**src/rtl/rst_seq_sync.sv**
```systemverilog
// rst_seq_sync: reset sequencer with async assert, synchronized release, hold stretch
// and staggered per-output release, restartable by a synchronous soft reset.
module rst_seq_sync #(
    parameter int SYNC_STAGES = 2,
    parameter int HOLD_CYCLES = 16,
    parameter int NUM_OUT     = 4,
    parameter int STAGGER     = 4
) (
    input  logic               axi_aclk,
    input  logic               axi_resetn,
    input  logic               soft_rst_req,
    output logic [NUM_OUT-1:0] rst_n_o,
    output logic               rst_done_o,
    output logic               busy_o
);
    localparam int MAXC = HOLD_CYCLES > STAGGER ? HOLD_CYCLES : STAGGER;
    localparam int CW   = $clog2(MAXC + 1);

    typedef enum logic [1:0] {S_HOLD, S_RELEASE, S_DONE} state_t;

    state_t             state, state_nxt;
    logic [SYNC_STAGES-1:0] sync;
    logic               sync_rst_n;
    logic [CW-1:0]      cnt, cnt_nxt;
    logic [NUM_OUT-1:0] rel, rel_nxt, rel_step;
    logic               hold_tc, stag_tc;

    assign sync_rst_n = sync[SYNC_STAGES-1];
    // Releasing one more bit is a thermometer shift-in, so order is structural.
    assign rel_step   = (rel << 1) | NUM_OUT'(1);
    assign hold_tc    = state == S_HOLD && sync_rst_n && cnt == CW'(HOLD_CYCLES - 1);
    assign stag_tc    = state == S_RELEASE && cnt == CW'(STAGGER - 1);

    always_ff @(posedge axi_aclk or negedge axi_resetn)
        if (!axi_resetn) sync <= '0;
        else             sync <= {sync[SYNC_STAGES-2:0], 1'b1};

    always_ff @(posedge axi_aclk or negedge axi_resetn)
        if (!axi_resetn) begin
            state <= S_HOLD;
            cnt   <= '0;
            rel   <= '0;
        end else begin
            state <= state_nxt;
            cnt   <= cnt_nxt;
            rel   <= rel_nxt;
        end

    always_comb begin
        state_nxt = state;
        cnt_nxt   = cnt;
        rel_nxt   = rel;
        if (soft_rst_req) begin
            state_nxt = S_HOLD;
            cnt_nxt   = '0;
            rel_nxt   = '0;
        end else if (hold_tc || stag_tc) begin
            rel_nxt   = rel_step;
            cnt_nxt   = '0;
            state_nxt = rel_step[NUM_OUT-1] ? S_DONE : S_RELEASE;
        end else if ((state == S_HOLD && sync_rst_n) || state == S_RELEASE) begin
            cnt_nxt   = (cnt == CW'(MAXC)) ? cnt : cnt + 1'b1;
        end
    end

    always_comb begin
        rst_n_o    = rel;
        rst_done_o = state == S_DONE;
        busy_o     = state != S_DONE;
    end
endmodule

```
**config.mk**
```make
export PLATFORM = asap7
export DESIGN_NAME = rst_seq_sync
export DESIGN_NICKNAME = d
export VERILOG_FILES = /design/src/rtl/rst_seq_sync.sv
export SDC_FILE = /design/constraint.sdc
export NUM_CORES = 1
export LEC_CHECK = 0
export ABC_AREA = 1
export BUFFER_PORTS_ARGS = -buffer_cell BUFx2_ASAP7_75t_R
export CAP_MARGIN = 20
export CORE_MARGIN = 0.5
export CORE_UTILIZATION = 45
export CORNER = WC
export CTS_CLUSTER_SIZE = 28
export DETAILED_ROUTE_END_ITERATION = 16
export PLACE_DENSITY = 0.65
export SLEW_MARGIN = 0
export SYNTH_ARGS = -nofsm -noshare
export SYNTH_HDL_FRONTEND = slang
export SYNTH_SLANG_ARGS = --single-unit
```
**constraint.sdc**
```tcl
# times in ps, capacitances in fF
create_clock -name axi_aclk -period 440 [get_ports axi_aclk]
set_clock_uncertainty 5 [all_clocks]
set_input_delay 88 -clock axi_aclk [delete_from_list [all_inputs] [get_ports axi_aclk]]
set_output_delay 88 -clock axi_aclk [all_outputs]
set_load 5 [all_outputs]
```
Yosys cells after proc, flatten, opt, wreduce, memory -nomap -nowiden
Index checks and enable logic that the tools add are counted.
W data, S select, Z words.
{"block": "op_classes", "add_sub_neg": 1, "n_eq_ne": 7, "n_mux": 9, "n_reduce_logical": 9}
{"op": "$mux W5", "n": 4}
{"op": "$mux W4", "n": 2}
{"op": "$mux W2", "n": 3}
{"op": "$add A5 B1 Y5 const B", "n": 1}
{"op": "$eq A5 B2 Y1 const B", "n": 1}
{"op": "$eq A5 B4 Y1 const B", "n": 1}
{"op": "$eq A5 B5 Y1 const B", "n": 1}
{"op": "$logic_and A1 B1 Y1", "n": 3}
{"op": "$ne A3 B3 Y1 const B", "n": 1}
{"op": "$reduce_bool A3 Y1", "n": 1}
{"op": "$eq A2 B1 Y1 const B", "n": 1}
{"op": "$eq A2 B2 Y1 const B", "n": 1}
{"op": "$logic_not A2 Y1", "n": 1}
{"op": "$logic_or A1 B1 Y1", "n": 2}
{"op": "$ne A2 B2 Y1 const B", "n": 1}
{"op": "$reduce_and A2 Y1", "n": 1}
{"op": "$reduce_bool A2 Y1", "n": 1}
{"block": "totals", "register_bits": 13, "inputBits": 3, "output_inout_bits": 6, "word_cells": 30}

Logic depth before layout (Yosys ltp)
Gate-level depths: netlist (run 1).
{"block": "depth", "word_depth": 6, "ltp_mapped": 8, "depth_no_buf": 8}

Least setup slack after synthesis (run 1)
No wires, ideal clock.
{"block": "synth_timing", "kind": "flip-flop to flip-flop", "start": "reg cnt[0]", "end": "reg state[0]", "setup_time_ps": 40.2, "arrival_ps": 305.5, "t_required_ps": 394.8, "slack_ps": 89.3, "path_stages_with_launch": 8, "path_buffers": 0, "period_less_slack_ps": 350.7, "cell_sequence": "DFFASRHQNx1 -> NOR2x2 -> NAND2x2 -> NOR2x2 -> INVx2 -> NAND2x2 -> NAND2x2 -> OAI21x1"}
{"block": "synth_via", "elab_chain_len": 4, "elab_cells_between_ends": 6}
{"element": "start: declaration", "line": "24", "source": "logic [CW-1:0] cnt, cnt_nxt;"}
{"element": "start signal: assignment", "line": "45", "source": "cnt <= cnt_nxt;"}
{"element": "$eq A5 B4 Y1 / $eq A5 B2 Y1 (equally long branches)", "line": "31, 32"}
{"element": "$logic_and A1 B1 Y1, on equally long branches", "line": "31, 32"}
{"element": "$logic_or A1 B1 Y1 *", "line": "57", "source": "end else if (hold_tc || stag_tc) begin"}
{"element": "$reduce_bool A2 Y1 (no source line) *"}
{"element": "end signal: assignment", "line": "44", "source": "state <= state_nxt;"}
{"element": "end: declaration", "line": "21", "source": "state_t state, state_nxt;"}
Every way passes the cells marked *; elsewhere a longest branch is shown, timed or not.
A chain may end at the register's enable or synchronous reset.

Worst setup path after layout (run 1)
{"block": "layout_timing", "start": "reg state[0]", "end": "out busy_o"}
{"block": "layout_via", "elab_chain_len": 1}
{"element": "$ne A2 B2 Y1", "line": "69", "source": "busy_o = state != S_DONE;"}
{"element": "end: declaration", "line": "14", "source": "output logic busy_o"}
No other way between the ends.

==> out/summary.txt, run 1 <==
========================================================================================
Final setup viols .........................................................            0
M3 layer wire length in the routed design .................................        75 um
Number of warning messages in the yosys log ...............................            1
Height of the chip ........................................................     6.017 um
Starting density of the core ..............................................       0.4692
Number of buffers created by CTS ..........................................            3
Detail-routed via count per cell ..........................................        5.071
Cell mode on critical path ................................................        INVx1
Standard cell with the maximum stage delay on the critical path ...........  DFFASRHQNx1
Power share of the clock group ............................................        0.326
Total Die Area ............................................................   36.20 um^2
DRT Pass-1 Iters ..........................................................            2
CP required ...............................................................       347 ps
Maximum resistive drop on vdd .............................................      1588 uV
Max frequency .............................................................     2522 MHz
Status ....................................................................    completed
Sequential element share of the synthesized area ..........................       0.4015
Worst slew margin .........................................................       0.6126
Slew @ Worst Pin ..........................................................     124.0 ps
Via count of the first global-routing pass ................................          660
Leakage power total .......................................................     122.1 nW
Number of nets with antenna violations after detailed routing .............            0
Number of non-filler instances in the completed layout ....................          141
Number of hold-repair buffers added at the cts stage ......................            0
Relative contribution of sequential cells to total power ..................        0.376
Mean cell area of the mapped netlist ......................................  0.1365 um^2
CTS sink count ............................................................           12
CP Launch Point ...........................................................     state[0]
Unrepaired setup endpoints after global routing ...........................        false
Critical path peak fanout .................................................            4
Setup crit start kind .....................................................         flop
Gp weighted congestion ....................................................       0.5037
Buffering stage count on the worst path with inverters included ...........            3
Placed wire-length estimate ...............................................     127.1 um
Flip-flop and latch count after synthesis .................................           12
WL M2 .....................................................................        63 um
Max incr delay on CP ......................................................       112 ps
Switching pwr .............................................................   0.02312 mW
Total congestion overflow .................................................            0
Tmin final ................................................................     396.5 ps
Average wire per standard cell ............................................     1.121 um
Count of unique library cells instantiated by Yosys .......................           20
Setup TNS .................................................................         0 ps
Clock latency on the worst-skew pair ......................................        61 ps
Chip Width ................................................................     6.017 um
Final clock period utilization by the worst path ..........................       0.9012
Residual DRC ..............................................................            0
Area inside the core boundary .............................................   24.14 um^2
Pin count of the biggest net entering global routing ......................           13
Pwr dens .................................................................. 4429 mW/mm^2
Nets ......................................................................          109
# Max-Cap Violations ......................................................            0
Largest family of logic cells by synthesized area ......................... simple AND/OR/NAND/NOR gates
Number of instances in the synthesized netlist ............................           83
Reg-to-Reg Start ..........................................................       cnt[0]
CTS tree ..................................................................         done
Iteration-0 DRC count of the detailed router ..............................            4
Number of placement rows ..................................................           18
Cell chosen for the clock root ............................................        BUFx2
Antenna cell count ........................................................            0
Internal power ............................................................   0.03726 mW
Via count .................................................................          715
Num ports .................................................................            9
Cell count after placement ................................................          137
Buffers added on ports ....................................................            8
Category of cells accounting for the largest share of critical-path delay .   flip-flops
Data arrival time of the critical path ....................................       304 ps
Total global routing track utilization ....................................      0.06447
Post-cts resize count .....................................................            0
DRT Wirelength ............................................................       158 um
Post-CTS Setup Inserts ....................................................            0
First-pass GRT wire length ................................................       275 um
Post-synthesis instance area ..............................................   11.33 um^2
Maximum buffer depth of the clock tree ....................................            2
Comb power frac ...........................................................        0.298
Synthesized-area fraction occupied by and/or/nand/nor cells ...............       0.3423
Clock-pin transition on the worst setup and hold timing paths .............        35 ps
M4 layer wire length in the routed design .................................        13 um
Number of hold violations in the final report .............................            0
Area of all placed cells without fillers ..................................   13.66 um^2
Critical-path cell list ................................................... INVx1 > NOR2x1 > INVx1 > BUFx2
Synthesized-area fraction occupied by ao, oa, aoi and oai cells ...........       0.1660
Nature of the critical path endpoint ......................................   output pin
Cell area reported after detailed placement ...............................   13.27 um^2
Post-synthesis adder-cell area fraction ...................................            0
Number of H-tree levels ...................................................            1
Tightest Hold Check Type ..................................................     in2async
Fraction of layout cells with a size suffix above 1 .......................       0.2381
Area added between synthesis and finish ...................................       20.59%
Final Slew Violations .....................................................            0
Category of the most critical setup path ..................................      reg2out
Switching portion of total power ..........................................       0.3822
Post-synthesis share of cell area spent on xor and xnor gates .............            0
========================================================================================
==> through the flow <==
| stage | util | hold WS (ps) | total power, mW | worst slack [ps] |
|---|---|---|---|---|
| after floorplan | - | 54.75 | 0.03826 | 89.31 |
| after global placement | 0.5495 | 64.21 | 0.04134 | 70.21 |
| after detailed placement | 0.5495 | 64.06 | 0.04133 | 69.01 |
| after CTS | 0.5658 | 19.77 | 0.06104 | 39.85 |
| after global routing | 0.5658 | 17.77 | 0.06310 | 27.17 |
| final | 0.5658 | 20.31 | 0.06050 | 43.47 |
==> Yosys cell counts <==
cell	count	area, um^2
NAND2x1	13	1.137
DFFASRHQNx1	12	4.549
INVx1	12	0.5249
OAI21x1	10	1.166
NOR2x1	8	0.6998
AND2x2	3	0.2624
AND3x1	3	0.2624
AOI21x1	3	0.3499
NAND2x2	3	0.4374
NAND3x1	3	0.4811
NOR2x2	3	0.4374
INVx4	2	0.1750
AO21x1	1	0.08748
AO21x2	1	0.1021
AOI211x1	1	0.1750
BUFx2	1	0.07290
BUFx6f	1	0.1458
INVx2	1	0.05832
NOR3x1	1	0.1604
TIEHIx1	1	0.04374
==> layout by cell type (no fill, tap or decap), types with 2 or more instances in the layout <==
| master | n |
|---|---|
| AOI21x1 | 3 |
| AND2x2 | 3 |
| INVx1 | 12 |
| NOR2x1 | 8 |
| NOR2x2 | 3 |
| OAI21x1 | 10 |
| BUFx2 | 11 |
| TIEHIx1 | 13 |
| AND3x1 | 3 |
| NAND2x1 | 13 |
| NAND2x2 | 3 |
| NAND3x1 | 3 |
| DFFASRHQNx1 | 12 |
| INVx4 | 2 |
==> worst register-to-register path: cells and delay by family, from the launching register on <==
kind / cells / stage delay, ps
simple gates: 5 / 178
flops: 1 / 119
compound gates: 1 / 24
buf+inv: 1 / 18
==> routing by layer <==
| metal | GRT usage | vias to the layer above | share of wire |
|---|---|---|---|
| M5 | 0.03367 | 0 | 0.032 |
| M3 | 0.1128 | 41 | 0.47 |
| M1 | - | 285 | - |
| M2 | 0.1596 | 379 | 0.40 |
| M4 | 0.01453 | 10 | 0.082 |
| M7 | 0 | - | 0 |
| M6 | 0 | 0 | 0 |
==> registers in the layout, indices dropped and copies added, names as in the netlist <==
| register | count |
|---|---|
| rst_n_o | 3 |
| cnt | 5 |
| state | 2 |
| sync | 2 |
==> power groups by stage <==
stage	sequential [mW]	combinational [mW]	clock [mW]
global placement	0.0233	0.0181	0
finish	0.0228	0.0180	0.0197
global route	0.0229	0.0190	0.0211
detailed placement	0.0233	0.0180	0
CTS	0.0228	0.0181	0.0201
floorplan	0.0231	0.0152	0
==> cell families after synthesis <==
family,Yosys count
compound gates,16
other cells,1
simple gates,37
buf+inv,17
flops,12
==> layout make-up <==
type / instances / area, um^2
clock buffer: 4 / 0.3937
multi-input combinational: 53 / 5.759
timing repair buffer: 8 / 0.5832
tie: 13 / 0.5686
fill: 131 / 10.48
inverter: 15 / 0.7582
tap: 36 / 1.050
sequential: 12 / 4.549
==> worst paths after layout <==
kind / to / slack (ps) / cells past startpoint
max reg2reg: rst_n_o[1] / 66 / 7
min reg2reg: sync[1] / 63 / 1
min: sync[0] / 20 / 1
min in group axi_aclk: sync[1] / 63 / 1
max: busy_o / 43 / 4
max in group asynchronous: cnt[0] / 383 / 1
No activity file was read; power rests on OpenSTA's default activity.
==> run 2, diff against run 1 <==
CORE_UTILIZATION = 57   (was 45)
PLACE_DENSITY = 0.89   (was 0.65)
==> out/summary.txt, run 2 (synthesis gave the netlist of run 1 again) <==
============================================================================
Status ........................................................    completed
Gp weighted congestion ........................................       0.4842   -3.9%
Most frequent cells in the layout ............................. NAND2x1 (13), TIEHIx1 (13), INVx1 (12), BUFx2 (12), DFFASRHQNx1 (12)
Max frequency .................................................     2507 MHz   -0.59%
Worst slew margin .............................................       0.6192   +0.006609
# Max-Cap Violations ..........................................            0   unchanged
Nets ..........................................................          110   +0.92%
DRT Wirelength ................................................       165 um   +4.4%
Via count .....................................................          709   -0.84%
Maximum resistive drop on vdd .................................      1461 uV   -8.0%
Tightest Hold Check Type ......................................     in2async
Clock-pin transition on the worst setup and hold timing paths .        35 ps   about the same
Placed wire-length estimate ...................................     128.3 um   +0.94%
Height of the chip ............................................     5.458 um   -9.3%
Reg-to-Reg Start ..............................................       cnt[0]
Cell chosen for the clock root ................................        BUFx2
Buffers added on ports ........................................            8   unchanged
Total Die Area ................................................   29.79 um^2   -18%
Number of flip-flops under the largest register name ..........            5   unchanged
Fraction of layout cells with a size suffix above 1 ...........       0.2453   +0.007188
Pin count of the biggest net entering global routing ..........           13   unchanged
Via count of the first global-routing pass ....................          707   +7.1%
Area inside the core boundary .................................   18.90 um^2   -22%
Critical path peak fanout .....................................            4   unchanged
Final Slew Violations .........................................            0   unchanged
Starting density of the core ..................................       0.5995   +0.1303
Unrepaired setup endpoints after global routing ...............        false
Setup crit start kind .........................................         flop
CTS sink count ................................................           12   unchanged
Tmin final ....................................................     398.9 ps   +2.337 ps
Number of hold violations in the final report .................            0   unchanged
Chip Width ....................................................     5.458 um   -9.3%
Post-CTS Setup Inserts ........................................            0   unchanged
Detail-routed via count per cell ..............................        5.138   +1.3%
Nature of the critical path endpoint ..........................   output pin
Number of hold-repair buffers added at the cts stage ..........            0   unchanged
Total global routing track utilization ........................      0.08663   +0.02216
Post-cts resize count .........................................            0   unchanged
Reg-to-reg slack, setup .......................................        69 ps   +3 ps
Num ports .....................................................            9   unchanged
Leakage power total ...........................................     123.6 nW   +1.3%
Antenna cell count ............................................            0   unchanged
First-pass GRT wire length ....................................       299 um   +8.7%
Cell area reported after detailed placement ...................   13.22 um^2   -0.33%
Clock latency on the worst-skew pair ..........................        61 ps   about the same
Number of nets with antenna violations after detailed routing .            0   unchanged
Data arrival time of the critical path ........................       306 ps   +2 ps
Maximum buffer depth of the clock tree ........................            2   unchanged
Number of H-tree levels .......................................            1   unchanged
Area of all placed cells without fillers ......................   13.62 um^2   -0.32%
CTS tree ......................................................         done
Worst r2r dst .................................................   rst_n_o[1]
Residual DRC ..................................................            0   unchanged
Final setup viols .............................................            0   unchanged
Category of the most critical setup path ......................      reg2out
Setup TNS .....................................................         0 ps   unchanged
Area added between synthesis and finish .......................       20.20%
Total congestion overflow .....................................            0   unchanged
CP required ...................................................       347 ps   about the same
Number of placement rows ......................................           16   -2
Pwr dens ...................................................... 4451 mW/mm^2   +0.51%
Final clock period utilization by the worst path ..............       0.9065   +0.005312
Register bank with the most flops .............................          cnt
Average wire per standard cell ................................     1.196 um   +6.7%
Number of buffers created by CTS ..............................            3   unchanged
DRT Pass-1 Iters ..............................................            2   unchanged
Slew @ Worst Pin ..............................................     121.8 ps   -2.115 ps
Iteration-0 DRC count of the detailed router ..................           22   +18
Reg2reg path depth ............................................            7   unchanged
============================================================================
## run 2: cell types whose count changed in the layout (fill, tap and decap cells not counted), sizes merged
cell and change:
BUF +1
## run 2: where the power goes
part	total [mW]	switching, mW	internal (mW)	leakage (nW)
combinational	0.0181	0.0124	0.00560	92.1
clock	0.0197	0.00833	0.0114	6.13
sequential	0.0228	0.00252	0.0203	25.3
total	0.0606	0.0232	0.0373	124
## run 2: worst max path at each step
stage / from / endpoint / slack, ps / depth (start not counted)
floorplan: cnt[0] / state[0] / 89 / 7
global placement: cnt[0] / rst_n_o[1] / 77 / 7
global route: state[0] / busy_o / 24 / 4
detailed placement: cnt[0] / rst_n_o[1] / 72 / 7
CTS: state[0] / busy_o / 40 / 4
finish: state[0] / busy_o / 41 / 4
## run 2: worst max-delay path: stages, from the launching register on
cell         delay (ps)
DFFASRHQNx1         113
INVx1                44
NOR2x1               27
INVx1                17
BUFx2                42
## run 2: cell type report
class,instances,area [um^2]
multi-input combinational,53,5.759
clock buffer,4,0.3937
inverter,15,0.7582
tie,13,0.5686
timing repair buffer,9,0.6561
fill,103,5.278
sequential,12,4.549
tap,32,0.9331
## run 2: metrics by stage
step / util / total power, mW / cells / hold WS (ps) / setup slack [ps]
finish: 0.7207 / 0.06062 / 138 / 20.67 / 41.13
global route: 0.7207 / 0.06287 / 138 / 16.97 / 23.86
CTS: 0.7207 / 0.06067 / 138 / 20.28 / 40.19
detailed placement: 0.6998 / 0.04127 / 134 / 62.93 / 71.67
global placement: 0.6998 / 0.04117 / 134 / 62.88 / 77.45
floorplan: - / 0.03826 / 95 / 54.75 / 89.31
## run 2: routing by layer
layer	wire length (um)	GRT usage
M4	8	0.02534
M3	82	0.1649
M7	0	0
M2	63	0.1891
M5	10	0.05085
M6	0	0
==> run 3, diff against run 2 <==
==> constraint.sdc (replaced) <==
# times in ps, capacitances in fF
create_clock -name axi_aclk -period 440 [get_ports axi_aclk]
set_clock_uncertainty 5 [all_clocks]
set_input_delay 66 -clock axi_aclk [delete_from_list [all_inputs] [get_ports axi_aclk]]
set_output_delay 66 -clock axi_aclk [all_outputs]
set_load 5 [all_outputs]
==> out/summary.txt, run 3 (synthesis gave the netlist of run 1 again) <==
========================================================================================
Setup TNS .................................................................         0 ps   unchanged
Max frequency .............................................................     2653 MHz   +5.8%
Buffering stage count on the worst path with inverters included ...........            3   unchanged
Iteration-0 DRC count of the detailed router ..............................           17   -23%
Leakage power total .......................................................     124.6 nW   +0.76%
Standard cell with the maximum stage delay on the critical path ...........  DFFASRHQNx1
Gp weighted congestion ....................................................       0.4842   unchanged
Unrepaired setup endpoints after global routing ...........................        false
Nets ......................................................................          111   +0.91%
Register bank with the most flops .........................................          cnt
Cell mode on critical path ................................................        INVx1
Final Slew Violations .....................................................            0   unchanged
Num ports .................................................................            9   unchanged
CTS tree ..................................................................         done
Setup slack after layout ..................................................     63.13 ps   +22.00 ps
Pwr dens .................................................................. 4437 mW/mm^2   -0.33%
Via count of the first global-routing pass ................................          714   +0.99%
First-pass GRT wire length ................................................       299 um   unchanged
Nature of the critical path endpoint ......................................   output pin
CTS sink count ............................................................           12   unchanged
Final setup viols .........................................................            0   unchanged
Cell chosen for the clock root ............................................        BUFx2
Maximum resistive drop on vdd .............................................      1463 uV   +0.16%
Area added between synthesis and finish ...................................       20.85%
Total Die Area ............................................................   29.79 um^2   unchanged
Pin count of the biggest net entering global routing ......................           13   unchanged
Data arrival time of the critical path ....................................       306 ps   about the same
Number of flip-flops under the largest register name ......................            5   unchanged
Category of cells accounting for the largest share of critical-path delay .   flip-flops
Tmin final ................................................................     376.9 ps   -22.00 ps
Pre-CTS setup slack .......................................................     71.67 ps   unchanged
Number of H-tree levels ...................................................            1   unchanged
Clock-pin transition on the worst setup and hold timing paths .............        35 ps   about the same
DRT Wirelength ............................................................       167 um   +1.2%
Number of buffers created by CTS ..........................................            3   unchanged
Via count .................................................................          710   +0.14%
Clock latency on the worst-skew pair ......................................        61 ps   about the same
Area inside the core boundary .............................................   18.90 um^2   unchanged
Detail-routed via count per cell ..........................................        5.108   -0.58%
Max incr delay on CP ......................................................       113 ps   about the same
Most frequent cells in the layout ......................................... NAND2x1 (13), BUFx2 (13), TIEHIx1 (13)
Antenna cell count ........................................................            0   unchanged
Total congestion overflow .................................................            0   unchanged
Average wire per standard cell ............................................     1.201 um   +0.48%
Final clock period utilization by the worst path ..........................       0.8565   -0.05000
Category of the most critical setup path ..................................      reg2out
Tightest Hold Check Type ..................................................     in2async
Status ....................................................................    completed
# Max-Cap Violations ......................................................            0   unchanged
Starting density of the core ..............................................       0.5995   unchanged
DRT Pass-1 Iters ..........................................................            2   unchanged
Placed wire-length estimate ...............................................     128.3 um   unchanged
Chip Width ................................................................     5.458 um   unchanged
Setup crit start kind .....................................................         flop
Fraction of layout cells with a size suffix above 1 .......................       0.2523   +0.007053
Worst slew margin .........................................................       0.6189   about the same
Post-CTS Setup Inserts ....................................................            0   unchanged
Residual DRC ..............................................................            0   unchanged
Critical path peak fanout .................................................            4   unchanged
Number of hold violations in the final report .............................            0   unchanged
Maximum buffer depth of the clock tree ....................................            2   unchanged
Number of placement rows ..................................................           16   unchanged
Buffers added on ports ....................................................            8   unchanged
Slew @ Worst Pin ..........................................................     121.9 ps   +0.09045 ps
Critical-path cell list ................................................... INVx1 > NOR2x1 > INVx1 > BUFx2
Height of the chip ........................................................     5.458 um   unchanged
Total global routing track utilization ....................................      0.08663   unchanged
Number of nets with antenna violations after detailed routing .............            0   unchanged
CP required ...............................................................       369 ps   +22 ps
========================================================================================
-- run 3: changes by cell type in the layout (fill, tap and decap cells not counted) --
cell | previous run | this run
BUFx2 | 12 | 13
-- run 3: cell type report --
cell class	instances	area (um^2)
multi-input combinational	53	5.759
sequential	12	4.549
tap	32	0.9331
clock buffer	4	0.3937
fill	103	5.205
inverter	15	0.7582
tie	13	0.5686
timing repair buffer	10	0.7290
-- run 3: report_power, final --
part | leakage [nW] | switching, mW | internal (mW) | total, mW
combinational | 93.1 | 0.0124 | 0.00568 | 0.0182
clock | 6.13 | 0.00833 | 0.0114 | 0.0197
sequential | 25.3 | 0.00252 | 0.0203 | 0.0228
-- run 3: repair_timing --
item,CTS,global route
gates resized for setup,0,0
hold endpoints to repair,12,0
hold buffers,1,0
-- run 3: routing by layer --
metal	track usage	up-vias	wire [um]
M1	-	289	-
M4	0.02385	11	8
M2	0.1905	379	64
M7	0	-	0
M6	0	0	0
M3	0.1649	31	84
M5	0.05085	0	9
-- run 3: worst paths after layout --
check | end | slack, ps | from | cells past startpoint
worst max-delay path | busy_o | 63 | state[0] | 4
worst min-delay path | cnt[3] | 22 | axi_resetn | 2
worst max register to register | rst_n_o[1] | 69 | cnt[0] | 7
worst min register to register | sync[1] | 62 | sync[0] | 1
max in group asynchronous | rst_n_o[0] | 381 | axi_resetn | 2
min in group axi_aclk | cnt[0] | 43 | soft_rst_req | 4
-- run 3: metrics by stage --
stage	utilization	total power [mW]	std cells	cell area, um^2	hold WS (ps)
6_report	0.7245	0.06074	139	13.69	21.70
3_5_place_dp	0.6998	0.04127	134	13.22	62.93
3_3_place_gp	0.6998	0.04117	134	13.22	62.88
2_1_floorplan	-	0.03826	95	11.85	32.75
4_1_cts	0.7245	0.06079	139	13.69	20.91
5_1_grt	0.7245	0.06299	139	13.69	18.07
